File: config.mk
export PLATFORM = ihp-sg13g2
export DESIGN_NAME = phy_tx_arbiter_flat
export DESIGN_NICKNAME = d
export VERILOG_FILES = /design/src/rtl/phy_tx_arbiter_if.sv /design/src/rtl/phy_tx_arbiter.sv /design/src/flat_wrapper.sv
export SDC_FILE = /design/constraint.sdc
export NUM_CORES = 1
export LEC_CHECK = 0
export BUFFER_PORTS_ARGS = -buffer_cell sg13g2_buf_1
export CAP_MARGIN = 20
export CORE_MARGIN = 35
export CORE_UTILIZATION = 45
export DETAILED_ROUTE_END_ITERATION = 10
export GPL_TIMING_DRIVEN = 1
export PLACE_DENSITY = 0.85
export SETUP_SLACK_MARGIN = 0.2
export SYNTH_ARGS = -nofsm -noshare
export SYNTH_HDL_FRONTEND = slang
export SYNTH_SLANG_ARGS = --single-unit
File: constraint.sdc
create_clock -name clk_2f -period 1.3 [get_ports clk_2f]
set_input_delay 0.195 -clock clk_2f [delete_from_list [all_inputs] [get_ports clk_2f]]
set_output_delay 0.195 -clock clk_2f [all_outputs]
set_load 0.005 [all_outputs]
File: src/rtl/phy_tx_arbiter_if.sv
// Requester-to-PHY bus of the transmit arbiter: four requester lanes in,
// one registered word stream plus grant status out.
interface phy_tx_arbiter_if #(
    parameter int WIDTH = 32
);
    logic [3:0]         req_valid;
    logic [4*WIDTH-1:0] req_data;
    logic [3:0]         req_last;
    logic [3:0]         req_ready;
    logic [WIDTH-1:0]   data_out;
    logic               valid_out;
    logic [3:0]         grant;
    logic               busy;

    modport master (
        output req_valid, req_data, req_last,
        input  req_ready, data_out, valid_out, grant, busy
    );

    modport slave (
        input  req_valid, req_data, req_last,
        output req_ready, data_out, valid_out, grant, busy
    );
endinterface

File: src/rtl/phy_tx_arbiter.sv
// Round-robin arbiter feeding one of four requesters into the PHY transmit path.
// A grant lasts until last, MAX_BURST words, or STALL_MAX idle cycles.
module phy_tx_arbiter #(
    parameter int               WIDTH     = 32,
    parameter int               MAX_BURST = 8,
    parameter int               STALL_MAX = 4,
    parameter logic [WIDTH-1:0] IDLE_WORD = 32'hBCBC_BCBC
) (
    input logic            clk_2f,
    input logic            reset,
    phy_tx_arbiter_if.slave bus
);
    localparam int BW = $clog2(MAX_BURST + 1);
    localparam int SW = $clog2(STALL_MAX + 1);

    typedef enum logic {IDLE, XFER} state_e;

    state_e           state_q, state_d;
    logic [3:0]       grant_q, grant_d;
    logic [1:0]       g_q, g_d;
    logic [1:0]       rr_ptr_q, rr_ptr_d;
    logic [BW-1:0]    burst_q, burst_d;
    logic [SW-1:0]    stall_q, stall_d;
    logic [WIDTH-1:0] data_q, data_d;
    logic             valid_q, valid_d;

    logic       sel_found;
    logic [1:0] sel_idx;
    logic [1:0] cand;
    logic [3:0] ready;
    logic       hs;
    logic [BW-1:0] burst_inc;
    logic [SW-1:0] stall_inc;

    // Ready is gated by reset so nothing can be accepted in a cycle that is being aborted.
    assign ready     = (state_q == XFER && !reset) ? grant_q : 4'b0000;
    assign hs        = |(bus.req_valid & ready);
    assign burst_inc = burst_q + 1'b1;
    assign stall_inc = stall_q + 1'b1;

    // First valid requester at or after rr_ptr, wrapping modulo 4.
    always_comb begin
        // NOTE: every combinational output gets a default first so no latch is inferred.
        sel_found = 1'b0;
        sel_idx   = rr_ptr_q;
        cand      = rr_ptr_q;
        for (int k = 0; k < 4; k++) begin
            cand = rr_ptr_q + 2'(k);
            if (!sel_found && bus.req_valid[cand]) begin
                sel_found = 1'b1;
                sel_idx   = cand;
            end
        end
    end

    always_comb begin
        state_d  = state_q;
        grant_d  = grant_q;
        g_d      = g_q;
        rr_ptr_d = rr_ptr_q;
        burst_d  = burst_q;
        stall_d  = stall_q;
        data_d   = IDLE_WORD;
        valid_d  = 1'b0;
        case (state_q)
            IDLE: begin
                if (sel_found) begin
                    state_d = XFER;
                    g_d     = sel_idx;
                    grant_d = 4'b0001 << sel_idx;
                    burst_d = '0;
                    stall_d = '0;
                end
            end
            XFER: begin
                if (hs) begin
                    data_d  = bus.req_data[g_q*WIDTH +: WIDTH];
                    valid_d = 1'b1;
                    burst_d = burst_inc;
                    stall_d = '0;
                    if (bus.req_last[g_q] || burst_inc == BW'(MAX_BURST)) begin
                        state_d  = IDLE;
                        grant_d  = 4'b0000;
                        rr_ptr_d = g_q + 2'd1;
                    end
                end else begin
                    stall_d = stall_inc;
                    if (stall_inc == SW'(STALL_MAX)) begin
                        state_d  = IDLE;
                        grant_d  = 4'b0000;
                        rr_ptr_d = g_q + 2'd1;
                    end
                end
            end
            default: state_d = IDLE;
        endcase
    end

    always_ff @(posedge clk_2f) begin
        // NOTE: non-blocking assignments so all state updates see pre-edge values.
        if (reset) begin
            state_q  <= IDLE;
            grant_q  <= 4'b0000;
            g_q      <= 2'd0;
            rr_ptr_q <= 2'd0;
            burst_q  <= '0;
            stall_q  <= '0;
            data_q   <= IDLE_WORD;
            valid_q  <= 1'b0;
        end else begin
            state_q  <= state_d;
            grant_q  <= grant_d;
            g_q      <= g_d;
            rr_ptr_q <= rr_ptr_d;
            burst_q  <= burst_d;
            stall_q  <= stall_d;
            data_q   <= data_d;
            valid_q  <= valid_d;
        end
    end

    assign bus.req_ready = ready;
    assign bus.data_out  = data_q;
    assign bus.valid_out = valid_q;
    assign bus.grant     = grant_q;
    assign bus.busy      = (state_q == XFER);
endmodule

File: src/flat_wrapper.sv
// flat-port wrapper written by rule: the top's interface ports become plain ports
module phy_tx_arbiter_flat 
#(
    parameter int               WIDTH     = 32,
    parameter int               MAX_BURST = 8,
    parameter int               STALL_MAX = 4,
    parameter logic [WIDTH-1:0] IDLE_WORD = 32'hBCBC_BCBC
)
  (clk_2f, reset, bus_req_valid, bus_req_data, bus_req_last, bus_req_ready, bus_data_out, bus_valid_out, bus_grant, bus_busy);
  phy_tx_arbiter_if #(.WIDTH(WIDTH)) bus_i ();
  input logic clk_2f;
  input logic reset;
  input wire logic [$bits(bus_i.req_valid)-1:0] bus_req_valid;
  input wire logic [$bits(bus_i.req_data)-1:0] bus_req_data;
  input wire logic [$bits(bus_i.req_last)-1:0] bus_req_last;
  output wire logic [$bits(bus_i.req_ready)-1:0] bus_req_ready;
  output wire logic [$bits(bus_i.data_out)-1:0] bus_data_out;
  output wire logic [$bits(bus_i.valid_out)-1:0] bus_valid_out;
  output wire logic [$bits(bus_i.grant)-1:0] bus_grant;
  output wire logic [$bits(bus_i.busy)-1:0] bus_busy;
  assign bus_i.req_valid = bus_req_valid;
  assign bus_i.req_data = bus_req_data;
  assign bus_i.req_last = bus_req_last;
  assign bus_req_ready = bus_i.req_ready;
  assign bus_data_out = bus_i.data_out;
  assign bus_valid_out = bus_i.valid_out;
  assign bus_grant = bus_i.grant;
  assign bus_busy = bus_i.busy;
  phy_tx_arbiter #(.WIDTH(WIDTH), .MAX_BURST(MAX_BURST), .STALL_MAX(STALL_MAX), .IDLE_WORD(IDLE_WORD)) u_core (.clk_2f(clk_2f), .reset(reset), .bus(bus_i));
endmodule
File: ihp-sg13g2_excerpts/config.mk
# From ihp-sg13g2/config.mk (excerpt)
# The design's config.mk overrides what is set with ?=.
export DONT_USE_CELLS += \
sg13g2_lgcp_1 \
sg13g2_sighold \
sg13g2_slgcp_1 \
sg13g2_dfrbp_2
export IO_PLACER_V ?= Metal2
export IO_PLACER_H ?= Metal3
export MIN_ROUTING_LAYER    ?= Metal2
export MAX_ROUTING_LAYER    ?= Metal5
File: ihp-sg13g2_excerpts/tech.lef
# From ihp-sg13g2/lef/sg13g2_tech.lef (excerpt)
LAYER Metal2
  TYPE ROUTING ;
  DIRECTION VERTICAL ;
  PITCH 0.48 ;
  WIDTH 0.20 ;
END Metal2
LAYER Metal3
  TYPE ROUTING ;
  DIRECTION HORIZONTAL ;
  PITCH 0.42 ;
  WIDTH 0.20 ;
END Metal3
LAYER Metal4
  TYPE ROUTING ;
  DIRECTION VERTICAL ;
  PITCH 0.48 ;
  WIDTH 0.20 ;
END Metal4
LAYER Metal5
  TYPE ROUTING ;
  DIRECTION HORIZONTAL ;
  PITCH 0.42 ;
  WIDTH 0.20 ;
END Metal5
# From ihp-sg13g2/lef/sg13g2_stdcell.lef (excerpt)
SITE CoreSite
  CLASS CORE ;
  SIZE 0.48 BY 3.78 ;
END CoreSite
File: ihp-sg13g2_excerpts/setRC.tcl
# From ihp-sg13g2/setRC.tcl (excerpt)
# kohm/um and pF/um, for estimates until the routed wires are extracted.
set_layer_rc -layer Metal2 -resistance 2.53519E-03 -capacitance 1.69121E-04
set_layer_rc -layer Metal3 -resistance 1.54329E-03 -capacitance 1.82832E-04
set_layer_rc -layer Metal4 -resistance 6.31424E-04 -capacitance 1.66454E-04
set_layer_rc -layer Metal5 -resistance 6.84051E-04 -capacitance 8.57431E-05
set_wire_rc -signal -resistance 2.07259E-03 -capacitance 1.73072E-04
set_wire_rc -clock -resistance 2.48603E-03 -capacitance 1.44812E-04
File: ihp-sg13g2_excerpts/cells.lib
/* Parts of the Liberty data used for synthesis and timing (excerpt, values as in the source). It
   holds, for a selection of cell families, the type with the most total area after synthesis (run
   1). It also covers part of the worst setup path after synthesis (run 1). Delay tables are given
   for some arcs of that path. Other cells, attributes and tables are omitted. */
/* ihp-sg13g2/lib/sg13g2_stdcell_typ_1p20V_25C.lib */
library (sg13g2_stdcell_typ_1p20V_25C) {
  delay_model : table_lookup;
  capacitive_load_unit (1,pf);
  leakage_power_unit : "1pW";
  time_unit : "1ns";
  voltage_unit : "1V";
  input_threshold_pct_fall : 50;
  input_threshold_pct_rise : 50;
  nom_temperature : 25;
  nom_voltage : 1.2;
  output_threshold_pct_fall : 50;
  output_threshold_pct_rise : 50;
  slew_lower_threshold_pct_fall : 20;
  slew_lower_threshold_pct_rise : 20;
  slew_upper_threshold_pct_fall : 80;
  slew_upper_threshold_pct_rise : 80;
  operating_conditions (sg13g2_stdcell_typ_1p20V_25C) {
    process : 1;
    temperature : 25;
    voltage : 1.2;
  }
  lu_table_template (TIMING_DELAY_7x7ds1) {
    variable_1 : input_net_transition;
    variable_2 : total_output_net_capacitance;
  }
  cell (sg13g2_dfrbpq_1) {
    area : 48.9888;
    cell_leakage_power : 510.516;
    pin (Q) {
      direction : "output";
      function : "IQ";
      max_capacitance : 0.3;
      timing () {
        related_pin : "CLK";
        timing_sense : non_unate;
        timing_type : rising_edge;
        cell_rise (TIMING_DELAY_7x7ds1) {
          index_1 ("0.0186, 0.0966, 0.174, 0.3294, 0.6408, 1.263, 2.5074");
          index_2 ("0.001, 0.0234, 0.039, 0.0648, 0.108, 0.18, 0.3");
          values ( \
            "0.156312, 0.221556, 0.264872, 0.336742, 0.456284, 0.655461, 0.98727", \
            "0.193883, 0.259702, 0.303134, 0.374646, 0.494267, 0.693571, 1.02603", \
            "0.219552, 0.28525, 0.328671, 0.400172, 0.519756, 0.718981, 1.05283", \
            "0.258003, 0.323679, 0.367198, 0.438686, 0.558207, 0.75734, 1.0894", \
            "0.313349, 0.378983, 0.422406, 0.494019, 0.613563, 0.812697, 1.14462", \
            "0.389671, 0.455303, 0.498808, 0.570266, 0.689911, 0.889149, 1.22102", \
            "0.492522, 0.55849, 0.601935, 0.673454, 0.793027, 0.992345, 1.32417" \
          );
        }
      }
    }
    pin (CLK) {
      direction : "input";
      capacitance : 0.00276968;
    }
    pin (D) {
      direction : "input";
      capacitance : 0.00141962;
    }
    pin (RESET_B) {
      direction : "input";
      capacitance : 0.00508666;
    }
    ff (IQ,IQN) {
      clear : "RESET_B'";
      clocked_on : "CLK";
      next_state : "D";
    }
  }
  cell (sg13g2_mux4_1) {
    area : 38.1024;
    cell_leakage_power : 464.975;
    pin (X) {
      direction : "output";
      function : "(A0*(!S0*!S1))+(A1*(S0*!S1))+(A2*(!S0*S1))+(A3*(S0*S1))";
      max_capacitance : 0.3;
    }
    pin (A0) {
      direction : "input";
      capacitance : 0.0027824;
    }
    pin (A1) {
      direction : "input";
      capacitance : 0.00275974;
    }
    pin (A2) {
      direction : "input";
      capacitance : 0.00278105;
    }
    pin (A3) {
      direction : "input";
      capacitance : 0.00284281;
    }
    pin (S0) {
      direction : "input";
      capacitance : 0.00824878;
    }
    pin (S1) {
      direction : "input";
      capacitance : 0.00501805;
    }
  }
  cell (sg13g2_nand2b_1) {
    area : 9.072;
    cell_leakage_power : 128.618;
    pin (Y) {
      direction : "output";
      function : "!(!A_N*B)";
      max_capacitance : 0.3;
    }
    pin (A_N) {
      direction : "input";
      capacitance : 0.00224218;
    }
    pin (B) {
      direction : "input";
      capacitance : 0.00302537;
    }
  }
  cell (sg13g2_nor2_1) {
    area : 7.2576;
    pin (Y) {
      direction : "output";
      function : "!(A+B)";
      max_capacitance : 0.3;
      timing () {
        related_pin : "B";
        timing_sense : negative_unate;
        timing_type : combinational;
        cell_fall (TIMING_DELAY_7x7ds1) {
          index_1 ("0.0186, 0.0966, 0.174, 0.3294, 0.6408, 1.263, 2.5074");
          index_2 ("0.001, 0.0234, 0.039, 0.0648, 0.108, 0.18, 0.3");
          values ( \
            "0.0219387, 0.0737406, 0.108211, 0.165142, 0.260506, 0.419373, 0.68405", \
            "0.0431965, 0.119781, 0.157191, 0.215366, 0.310773, 0.469518, 0.734276", \
            "0.0545436, 0.154157, 0.198188, 0.261703, 0.359724, 0.518755, 0.783124", \
            "0.0688692, 0.205559, 0.262306, 0.339533, 0.449556, 0.615191, 0.880689", \
            "0.0873237, 0.280785, 0.358076, 0.459941, 0.597672, 0.790102, 1.0737", \
            "0.10902, 0.384406, 0.495475, 0.63532, 0.822689, 1.06863, 1.40788", \
            "0.131103, 0.515321, 0.67762, 0.882984, 1.14255, 1.48329, 1.92656" \
          );
        }
      }
    }
    pin (A) {
      direction : "input";
      capacitance : 0.00304068;
    }
    pin (B) {
      direction : "input";
      capacitance : 0.00291906;
    }
  }
}
* Use of the excerpt's cells after synthesis (run 1) *
cells by type
  cell type                      number  total area (um^2)
  dfrbpq_1                       49      2,400.5
  mux4_1                         33      1,257.4
  nand2b_1                       32      290.3
  nor2_1                         15      108.9
  types not in the excerpt (22)  102     986.8
  total                          231     5,043.8

* Worst setup path after synthesis (run 1), arc by arc *
No wires, ideal clock.

launch
  kind = register to register
  clock arrival at the launching flip-flop = 0.0000 ns

arcs
  cell type  pins      edges         input slew (ns)  output load (pF)  cell delay (ns)
  dfrbpq_1   CLK to Q  rise to rise  0.0000           0.0087            0.1698
  buf_8      A to X    rise to rise  0.0467           0.0670            0.0955
  mux4_1     S0 to X   rise to fall  0.0473           0.0090            0.2384
  a221oi_1   A2 to Y   fall to rise  0.0570           0.0105            0.2186
  nor2_1     B to Y    rise to fall  0.1992           0.0028            0.0652
  a21o_1     A2 to X   fall to fall  0.0471           0.0014            0.1132

end of the path
  arrival time = 0.9006 ns
  required time = 1.1810 ns
  path slack = 0.2804 ns

==> results.py, run 1 <==
metrics = {
    "run_status": {
        "status": "completed",
    },
    "grt": {
        "grt_use_total": 0.07154,
        "grt_pass1_wl_um": 23120,
        "grt_max_degree": 9,
        "overflow": 0,
        "grt_pass1_vias": 2667,
        "antenna_found_initial": 0,
    },
    "routing": {
        "wl_per_cell_um": 34.82,
        "metal3WireLength_um": 6668,
        "vias": 2581,
        "drt_wl_total_um": 17030,
        "drtPass1Iterations": 4,
        "ant_nets": 0,
        "drc_errors": 0,
        "routed_via_density": 5.278,
        "drt_iter0_markers": 166,
        "wl_metal4_um": 787,
        "wl_metal2_um": 9570,
    },
    "power_and_ir_drop": {
        "p_sw_frac": 0.1790,
        "power.ir.vdd_worst_v": 0.005755,
        "combPwrFrac": 0.163,
        "power_switching_uw": 561.6,
        "p_clk_frac": 0.192,
        "internal-power_uw": 2575,
        "p_leak_uw": 0.2675,
        "seq_power_share": 0.645,
        "powerDensity_mw_per_mm2": 442.4,
    },
    "synthesis": {
        "ys_seq_area_frac": 0.4759,
        "ys_types": 26,
        "synth_area_mm2": 0.005044,
        "synth_cells": 231,
        "ys_ff_latch": 49,
        "yosys_warnings": 1,
        "syn_avg_cell_area_um2": 21.84,
    },
    "sta": {
        "drv_slew": 0,
        "drv_fanout": 0,
        "setup_ws_ns": 0.1624,
        "max_freq_mhz": 879.1,
        "setup_tns_ns": 0,
        "setup_violations": 0,
        "relSlewSlack": 0.8932,
        "period_needed_ns": 1.138,
        "timing.final.crit_share": 0.8750,
        "finalClockSkew_ns": 0.005245,
        "worstMarginPinSlew_ns": 0.2677,
        "hold_violations": 0,
        "rsz0062_at_grt": "true",
    },
    "die": {
        "die_area_mm2": 0.03093,
        "die-width_um": 175.9,
        "die_y_um": 175.9,
        "core_area_mm2": 0.01078,
        "ios": 180,
        "num_rows": 27,
        "n_tap_cell": 0,
        "initial_core_util": 0.4680,
    },
    "clock_network": {
        "cts_buffer_depth": 2,
        "clock-sinks": 49,
        "clock-root-buffer": "buf_4",
        "cts_tree": "built",
        "path_clk_slew_ns": 0.05,
        "ctsHtreeMaxLevel": 3,
        "insertion_delay_ns": 0.23,
        "holdBufCountCts": 0,
        "cts_buffers": 9,
    },
    "layout": {
        "drive_gt1_frac": 0.07157,
        "nets": 622,
        "area_growth_syn_to_layout_pct": 40.58,
        "final_core_util": 0.6579,
        "final_common_cell": "buf_1",
        "num-fill-cells": 541,
        "antenna_cells": 0,
        "mostFrequentLayoutCells": "buf_1 (193), tiehi (49), dfrbpq_1 (46), mux4_1 (33), nand2b_1 (31)",
    },
    "worst_setup_path": {
        "worstPathRequired_ns": 1.42,
        "critPathKind": "flop to flop",
        "start_kind": "flop",
        "crit_fanout": 4,
        "worst_setup_path_end_kind": "flop",
        "arrival_ns": 1.26,
    },
    "place": {
        "io_buffers": 179,
        "place.gp.congestion": 0.6193,
        "dp_slack_ns": 0.02771,
        "post-dp-hpwl_um": 14870,
    },
    "flow_run": {
        "cap_viol_max_count": 0,
    },
    "min_path": {
        "hold_class": "input port to flop",
    },
}
[timing repair]
| item | in CTS | in global routing |
|---|---|---|
| gates resized for setup | 10 | 11 |
| setup buffers | 6 | 3 |
| pin swaps | 4 | 7 |
| endpoints found under the setup margin | 37 | 45 |
[power by group through the flow]
stage	combinational [uW]	sequential, uW	clock [uW]
6_report	511	2020	604
3_5_place_dp	484	2050	0
5_1_grt	550	2020	680
2_1_floorplan	311	2040	0
3_3_place_gp	467	2040	0
4_1_cts	499	2020	618
[metrics by stage]
step	cells	cell area [um2]	hold WS (ns)	power, uW
after floorplan	279	5392	0.2906	2351
after global placement	464	6768	0.3101	2512
after detailed placement	464	6768	0.3087	2530
after CTS	486	7024	0.2371	3137
after global routing	489	7091	0.2303	3251
final	489	7091	0.2550	3137
[critical path: stages (launching register included)]
cell and delay (ns):
dfrbpq_2 0.20, a22oi_1 0.20, a221oi_1 0.18, a221oi_1 0.17
buf_2 0.13, nor2_1 0.04, a21o_1 0.12
[registers in the layout (all words and copies together) (netlist names)]
| signal | count |
|---|---|
| u_core.rr_ptr_q | 2 |
| u_core.bus.valid_out | 1 |
| u_core.g_q | 2 |
| u_core.bus.busy | 1 |
| u_core.stall_q | 3 |
| u_core.burst_q | 4 |
| u_core.bus.grant | 4 |
| u_core.bus.data_out | 32 |
[path summary, 6_finish.rpt]
path / from / to / slack (ns) / depth (start not counted)
worst max-delay path: u_core.bus.grant[0] / u_core.bus.grant[0] / 0.16 / 6
worst min-delay path: reset / u_core.bus.grant[2] / 0.25 / 3
worst max register to register: u_core.bus.grant[0] / u_core.bus.grant[0] / 0.16 / 6
worst min register to register: u_core.stall_q[2] / u_core.stall_q[2] / 0.33 / 2
[cell type report]
| type | instances | area, um2 | share of cell area |
|---|---|---|---|
| Inverter | 9 | 50.80 | 0.007165 |
| Tie cell | 49 | 355.6 | 0.05015 |
| Sequential cell | 49 | 2406 | 0.3393 |
| Clock inverter | 7 | 38.10 | 0.005374 |
| Multi-Input combinational cell | 157 | 2478 | 0.3495 |
| Timing Repair Buffer | 209 | 1631 | 0.2300 |
| Clock buffer | 9 | 130.6 | 0.01842 |
[metal layers]
metal   GRT usage  vias to the layer above  share of wire
Metal5          0                        -              0
Metal2     0.1874                     1135           0.56
Metal3     0.1022                       69           0.39
Metal1          -                     1377              -
Metal4   0.006209                        0          0.046
[cells by family after synthesis]
| group | share of synthesized area |
|---|---|
| flops | 0.4759 |
| other cells | 0.001439 |
| mux | 0.2637 |
| buf+inv | 0.03813 |
| compound gates | 0.05860 |
| simple gates | 0.1565 |
| xor+xnor | 0.005756 |
[cell usage after synthesis]
cell type  instances  share of area
a221oi_1           4          0.012
a22oi_1            5          0.011
o21ai_1            2         0.0036
buf_8              1         0.0047
xor2_1             1         0.0029
a21o_1             3         0.0076
mux4_1            33           0.25
or2_1              2         0.0036
tiehi              1         0.0014
nand3_1            1         0.0018
nor2b_1            3         0.0054
nand2b_1          32          0.058
mux2_1             4          0.014
buf_1              7          0.010
and2_1            18          0.032
a21oi_1           14          0.025
xnor2_1            1         0.0029
nor4_1             3         0.0065
nor2_1            15          0.022
nand2_1            9          0.013
nand3b_1           3         0.0076
inv_1              9         0.0097
buf_4              1         0.0029
buf_2              6          0.011
dfrbpq_1          49           0.48
nor3_1             4         0.0072
Power figures use the tool's default switching activity.
==> run 2: changes to the inputs <==
- BUFFER_PORTS_ARGS: -buffer_cell sg13g2_buf_1 -> default
- DONT_BUFFER_PORTS: default -> 1
- GPL_TIMING_DRIVEN: 1 -> 0
- PLACE_DENSITY: 0.85 -> 0.67
==> run 2 against run 1 <==
  * Worst setup slack got worse by 0.061 ns
  * Cell area decreased by 17%
  * First-iteration DRC count shrank 46%
  * Global-route usage is 0.97 points lower
  * Largest power group unchanged
==> results.py, run 2 (synthesis gave the netlist of run 1 again) <==
metrics = {
    "power_and_ir_drop": {
        "combPwrFrac": 0.132,
        "p_sw_frac": 0.1687,
        "p_clk_frac": 0.199,
        "internal-power_uw": 2522,
        "power.ir.vdd_worst_v": 0.005804,
        "seq_power_share": 0.669,
        "powerDensity_mw_per_mm2": 514.2,
        "power_switching_uw": 511.9,
        "p_leak_uw": 0.3324,
    },
    "clock_network": {
        "path_clk_slew_ns": 0.05,
        "ctsHtreeMaxLevel": 3,
        "cts_buffer_depth": 2,
        "cts_tree": "built",
        "clock-sinks": 49,
        "cts_buffers": 9,
        "clock-root-buffer": "buf_4",
        "insertion_delay_ns": 0.23,
    },
    "worst_setup_path": {
        "cpPeakStageDelay_ns": 0.22,
        "worstPathRequired_ns": 1.40,
        "cp_cell_sequence": "a22oi_1 > buf_1 > a221oi_1 > a221oi_1 > buf_2 > nand2b_1 > a21oi_1",
        "arrival_ns": 1.30,
        "start_kind": "flop",
        "worst_setup_path_end_kind": "flop",
        "critPathKind": "flop to flop",
        "crit_fanout": 4,
        "cp_slowest_cell": "dfrbpq_2",
        "crit_path_frequent_cell": "a221oi_1",
    },
    "place": {
        "place.gp.congestion": 0.5880,
        "post-dp-hpwl_um": 12740,
        "dp_slack_ns": -0.3127,
        "io_buffers": 0,
    },
    "sta": {
        "worstMarginPinSlew_ns": 0.2407,
        "setup_tns_ns": 0,
        "relSlewSlack": 0.9040,
        "setup_ws_ns": 0.1017,
        "max_freq_mhz": 834.5,
        "timing.final.crit_share": 0.9217,
        "period_needed_ns": 1.198,
        "finalClockSkew_ns": 0.003375,
        "setup_violations": 0,
        "hold_violations": 0,
        "drv_fanout": 0,
        "rsz0062_at_grt": "true",
        "whs_ns": 0.09331,
        "drv_slew": 0,
    },
    "layout": {
        "drive_gt1_frac": 0.1146,
        "area_growth_syn_to_layout_pct": 16.98,
        "antenna_cells": 0,
        "seq_area_mm2": 0.002410,
        "largest_register_ffs": 32,
        "mostFrequentLayoutCells": "tiehi (49), dfrbpq_1 (44), mux4_1 (33), nand2b_1 (32), buf_1 (25)",
        "nets": 456,
        "final_common_cell": "tiehi",
        "num-fill-cells": 586,
        "multi_input_area_mm2": 0.002469,
    },
    "flow_run": {
        "cap_viol_max_count": 0,
    },
    "routing": {
        "wl_per_cell_um": 45.54,
        "vias": 1935,
        "drt_iter0_markers": 89,
        "metal3WireLength_um": 5873,
        "drtPass1Iterations": 4,
        "drt_wl_total_um": 14710,
        "wl_metal2_um": 8739,
        "drc_errors": 0,
        "wl_metal4_um": 96,
        "ant_nets": 0,
        "routed_via_density": 5.991,
    },
    "grt": {
        "overflow": 0,
        "grt_max_degree": 9,
        "grt_pass1_wl_um": 19350,
        "antenna_found_initial": 0,
        "grt_use_total": 0.06181,
        "grt_pass1_vias": 2031,
    },
    "die": {
        "die_y_um": 175.9,
        "ios": 180,
        "die_area_mm2": 0.03093,
        "n_tap_cell": 0,
        "die-width_um": 175.9,
        "num_rows": 27,
        "initial_core_util": 0.4680,
        "core_area_mm2": 0.01078,
    },
    "run_status": {
        "status": "completed",
    },
    "min_path": {
        "hold_class": "input port to flop",
    },
}
==> run 2: cell type report <==
class	instances	share of cell area
buffer	15	0.02429
clock buffer	9	0.02214
clock inverter	7	0.006458
inverter	9	0.008610
multi-input combinational	157	0.4185
sequential	49	0.4084
tie	49	0.06027
timing repair buffer	28	0.05135
==> run 2: power by group through the flow <==
stage	clock, uW	sequential, uW	combinational (uW)
after floorplan	0	2040	311
after global placement	0	2050	352
after detailed placement	0	2050	363
after CTS	632	2030	392
after global routing	680	2030	432
final	604	2030	401
==> run 2: critical path: cells and delay by family (launching register included) <==
| kind | cells | cell delay, ns |
|---|---|---|
| and+or+nand+nor | 1 | 0.09 |
| AOI/OAI and AO/OA | 4 | 0.52 |
| buffers and inverters | 2 | 0.24 |
| DFF | 1 | 0.22 |
==> run 2: final timing paths <==
kind | cells past startpoint | slack (ns) | to | startpoint
max | 7 | 0.10 | u_core.bus.grant[1] | u_core.bus.grant[3]
min | 2 | 0.09 | u_core.bus.busy | reset
max reg2reg | 7 | 0.10 | u_core.bus.grant[1] | u_core.bus.grant[3]
min reg2reg | 2 | 0.33 | u_core.stall_q[2] | u_core.stall_q[2]
==> run 2: repair_timing <==
item,CTS,global route
pin swaps,7,4
setup buffers,12,2
setup endpoints to repair,47,43
hold buffers,0,0
resized for setup,24,5
==> run 2: through the flow <==
step / instance area, um2 / power, uW / cells / util
after floorplan: 5392 / 2351 / 279 / -
after global placement: 5392 / 2404 / 279 / 0.5003
after global routing: 5900 / 3143 / 323 / 0.5475
after CTS: 5864 / 3054 / 321 / 0.5441
final: 5900 / 3034 / 323 / 0.5475
after detailed placement: 5494 / 2417 / 293 / 0.5098
==> run 2: layer usage <==
layer,track usage,vias to the layer above,part of all wire
Metal4,0,0,0.0065
Metal3,0.08914,27,0.40
Metal5,0,-,0
Metal2,0.1662,863,0.59
Metal1,-,1045,-
==> run 3: changes to the inputs <==
- CAP_MARGIN: 20 -> 40
- clock period: 1.3 -> 1.5 ns (I/O delays scaled with it)
==> run 3 against run 2 <==
  * Largest cell class unchanged
  * First-iteration DRC count rose by 20%
  * Combinational power fell by 17%
  * Highest routed layer unchanged
  * Critical endpoint is now u_core.bus.grant[2]
  * Largest power group unchanged
  * Cell area shrank 1.6%
  * Fmax increased by 0.69%
==> results.py, run 3 (synthesis gave the netlist of run 1 again) <==
metrics = {
    "run_status": {
        "status": "completed",
    },
    "worst_setup_path": {
        "worst_r2r_endpoint": "u_core.bus.grant[2]",
        "crit_fanout": 8,
        "worstRegToRegCells": 7,
        "crit_cells": 7,
        "crit_end": "u_core.bus.grant[2]",
        "regToRegStartpoint": "u_core.g_q[0]",
        "rrSetupSlack_ns": 0.31,
        "arrival_ns": 1.31,
        "critPathBufInv": 3,
        "worstPathRequired_ns": 1.62,
        "worst_setup_path_end_kind": "flop",
        "crit_path_frequent_cell": "buf_8",
        "start_kind": "flop",
        "cp_slowest_cell": "mux4_1",
        "cp_top_family": "buffers and inverters",
        "cp_cell_sequence": "buf_8 > buf_8 > mux4_1 > a221oi_1 > buf_2 > nor3_1 > a21o_1",
        "crit_path_start": "u_core.g_q[0]",
        "cpPeakStageDelay_ns": 0.26,
        "critPathKind": "flop to flop",
    },
    "grt": {
        "grt_pass1_wl_um": 19190,
        "grt_pass1_vias": 2005,
        "grt_use_total": 0.06134,
        "grt_max_degree": 9,
        "overflow": 0,
        "antenna_found_initial": 0,
    },
    "die": {
        "die-width_um": 175.9,
        "ios": 180,
        "core_area_mm2": 0.01078,
        "initial_core_util": 0.4680,
        "num_rows": 27,
        "die_area_mm2": 0.03093,
        "n_tap_cell": 0,
        "die_y_um": 175.9,
    },
    "layout": {
        "stdcell_count": 320,
        "final_core_util": 0.5389,
        "seq_area_mm2": 0.002410,
        "final_common_cell": "tiehi",
        "antenna_cells": 0,
        "nets": 453,
        "final_area_mm2": 0.005808,
        "mostFrequentLayoutCells": "tiehi (49), dfrbpq_1 (44), mux4_1 (33), nand2b_1 (32), buf_1 (23)",
        "largest_register_ffs": 32,
        "drive_gt1_frac": 0.1063,
        "num-fill-cells": 587,
        "multi_input_area_mm2": 0.002464,
        "area_growth_syn_to_layout_pct": 15.14,
    },
    "sta": {
        "drv_fanout": 0,
        "whs_ns": 0.1257,
        "worstMarginPinSlew_ns": 0.2365,
        "relSlewSlack": 0.9057,
        "timing.final.crit_share": 0.7933,
        "drv_slew": 0,
        "finalClockSkew_ns": 0.003448,
        "hold_violations": 0,
        "setup_violations": 0,
        "max_freq_mhz": 840.3,
        "rsz0062_at_grt": "false",
        "setup_tns_ns": 0,
        "period_needed_ns": 1.190,
    },
    "clock_network": {
        "cts_tree": "built",
        "holdBufCountCts": 0,
        "cts_buffer_depth": 2,
        "clock-root-buffer": "buf_4",
        "ctsHtreeMaxLevel": 3,
        "cts_buffers": 9,
        "path_clk_slew_ns": 0.05,
        "insertion_delay_ns": 0.23,
        "clock-sinks": 49,
    },
    "min_path": {
        "hold_class": "input port to flop",
        "hold_path_depth": 2,
        "min_from": "reset",
    },
    "routing": {
        "ant_nets": 0,
        "drt_wl_total_um": 14620,
        "vias": 1880,
        "wl_per_cell_um": 45.70,
        "drt_iter0_markers": 107,
        "drc_errors": 0,
        "routed_via_density": 5.875,
        "drtPass1Iterations": 5,
    },
    "flow_run": {
        "cap_viol_max_count": 0,
    },
    "power_and_ir_drop": {
        "p_leak_uw": 0.3364,
        "power.ir.vdd_worst_v": 0.005002,
        "powerDensity_mw_per_mm2": 450.2,
    },
    "place": {
        "place_area_mm2": 0.005494,
        "dp.cells": 293,
        "place.gp.congestion": 0.5880,
        "post-dp-hpwl_um": 12740,
        "io_buffers": 0,
    },
}
run 3: report_power, final:
| group | total (uW) | internal, uW | switching [uW] |
|---|---|---|---|
| Sequential | 1760 | 1740 | 21.9 |
| Combinational | 334 | 204 | 131 |
| Clock | 522 | 235 | 286 |
| Total | 2610 | 2180 | 439 |
run 3: worst min path at each step:
stage / slack, ns / endpoint
2_1_floorplan: 0.29 / u_core.stall_q[2]
3_5_place_dp: 0.32 / u_core.stall_q[2]
4_1_cts: 0.11 / u_core.bus.busy
3_3_place_gp: 0.32 / u_core.stall_q[2]
6_report: 0.13 / u_core.bus.busy
5_1_grt: 0.11 / u_core.bus.grant[0]
run 3: routing by layer:
metal | global-route usage | up-vias | routed length [um]
Metal2 | 0.1641 | 821 | 8629
Metal1 | - | 1037 | -
Metal4 | 0 | 0 | 109
Metal5 | 0 | - | 0
Metal3 | 0.08914 | 22 | 5884
run 3: timing repair:
item                                    CTS  global route
endpoints found under the hold margin     0             0
endpoints found under the setup margin   34            35
pin swaps                                 3             4
gates resized for setup                   7            12
setup buffers                             7             4
run 3: final cells by class:
| class | instances | area share |
|---|---|---|
| multi-input combinational | 157 | 0.4242 |
| sequential | 49 | 0.4149 |
| tie | 49 | 0.06123 |
| timing repair buffer | 25 | 0.03749 |
| buffer | 15 | 0.02468 |
| clock buffer | 9 | 0.02249 |
| inverter | 9 | 0.008435 |
| clock inverter | 7 | 0.006560 |
run 3: through the flow:
| stage | total power [uW] | setup WS, ns |
|---|---|---|
| after floorplan | 2037 | 0.4804 |
| after global placement | 2084 | 0.2834 |
| after detailed placement | 2095 | -0.1127 |
| after CTS | 2629 | 0.2001 |
| after global routing | 2710 | 0.2220 |
| final | 2615 | 0.3100 |
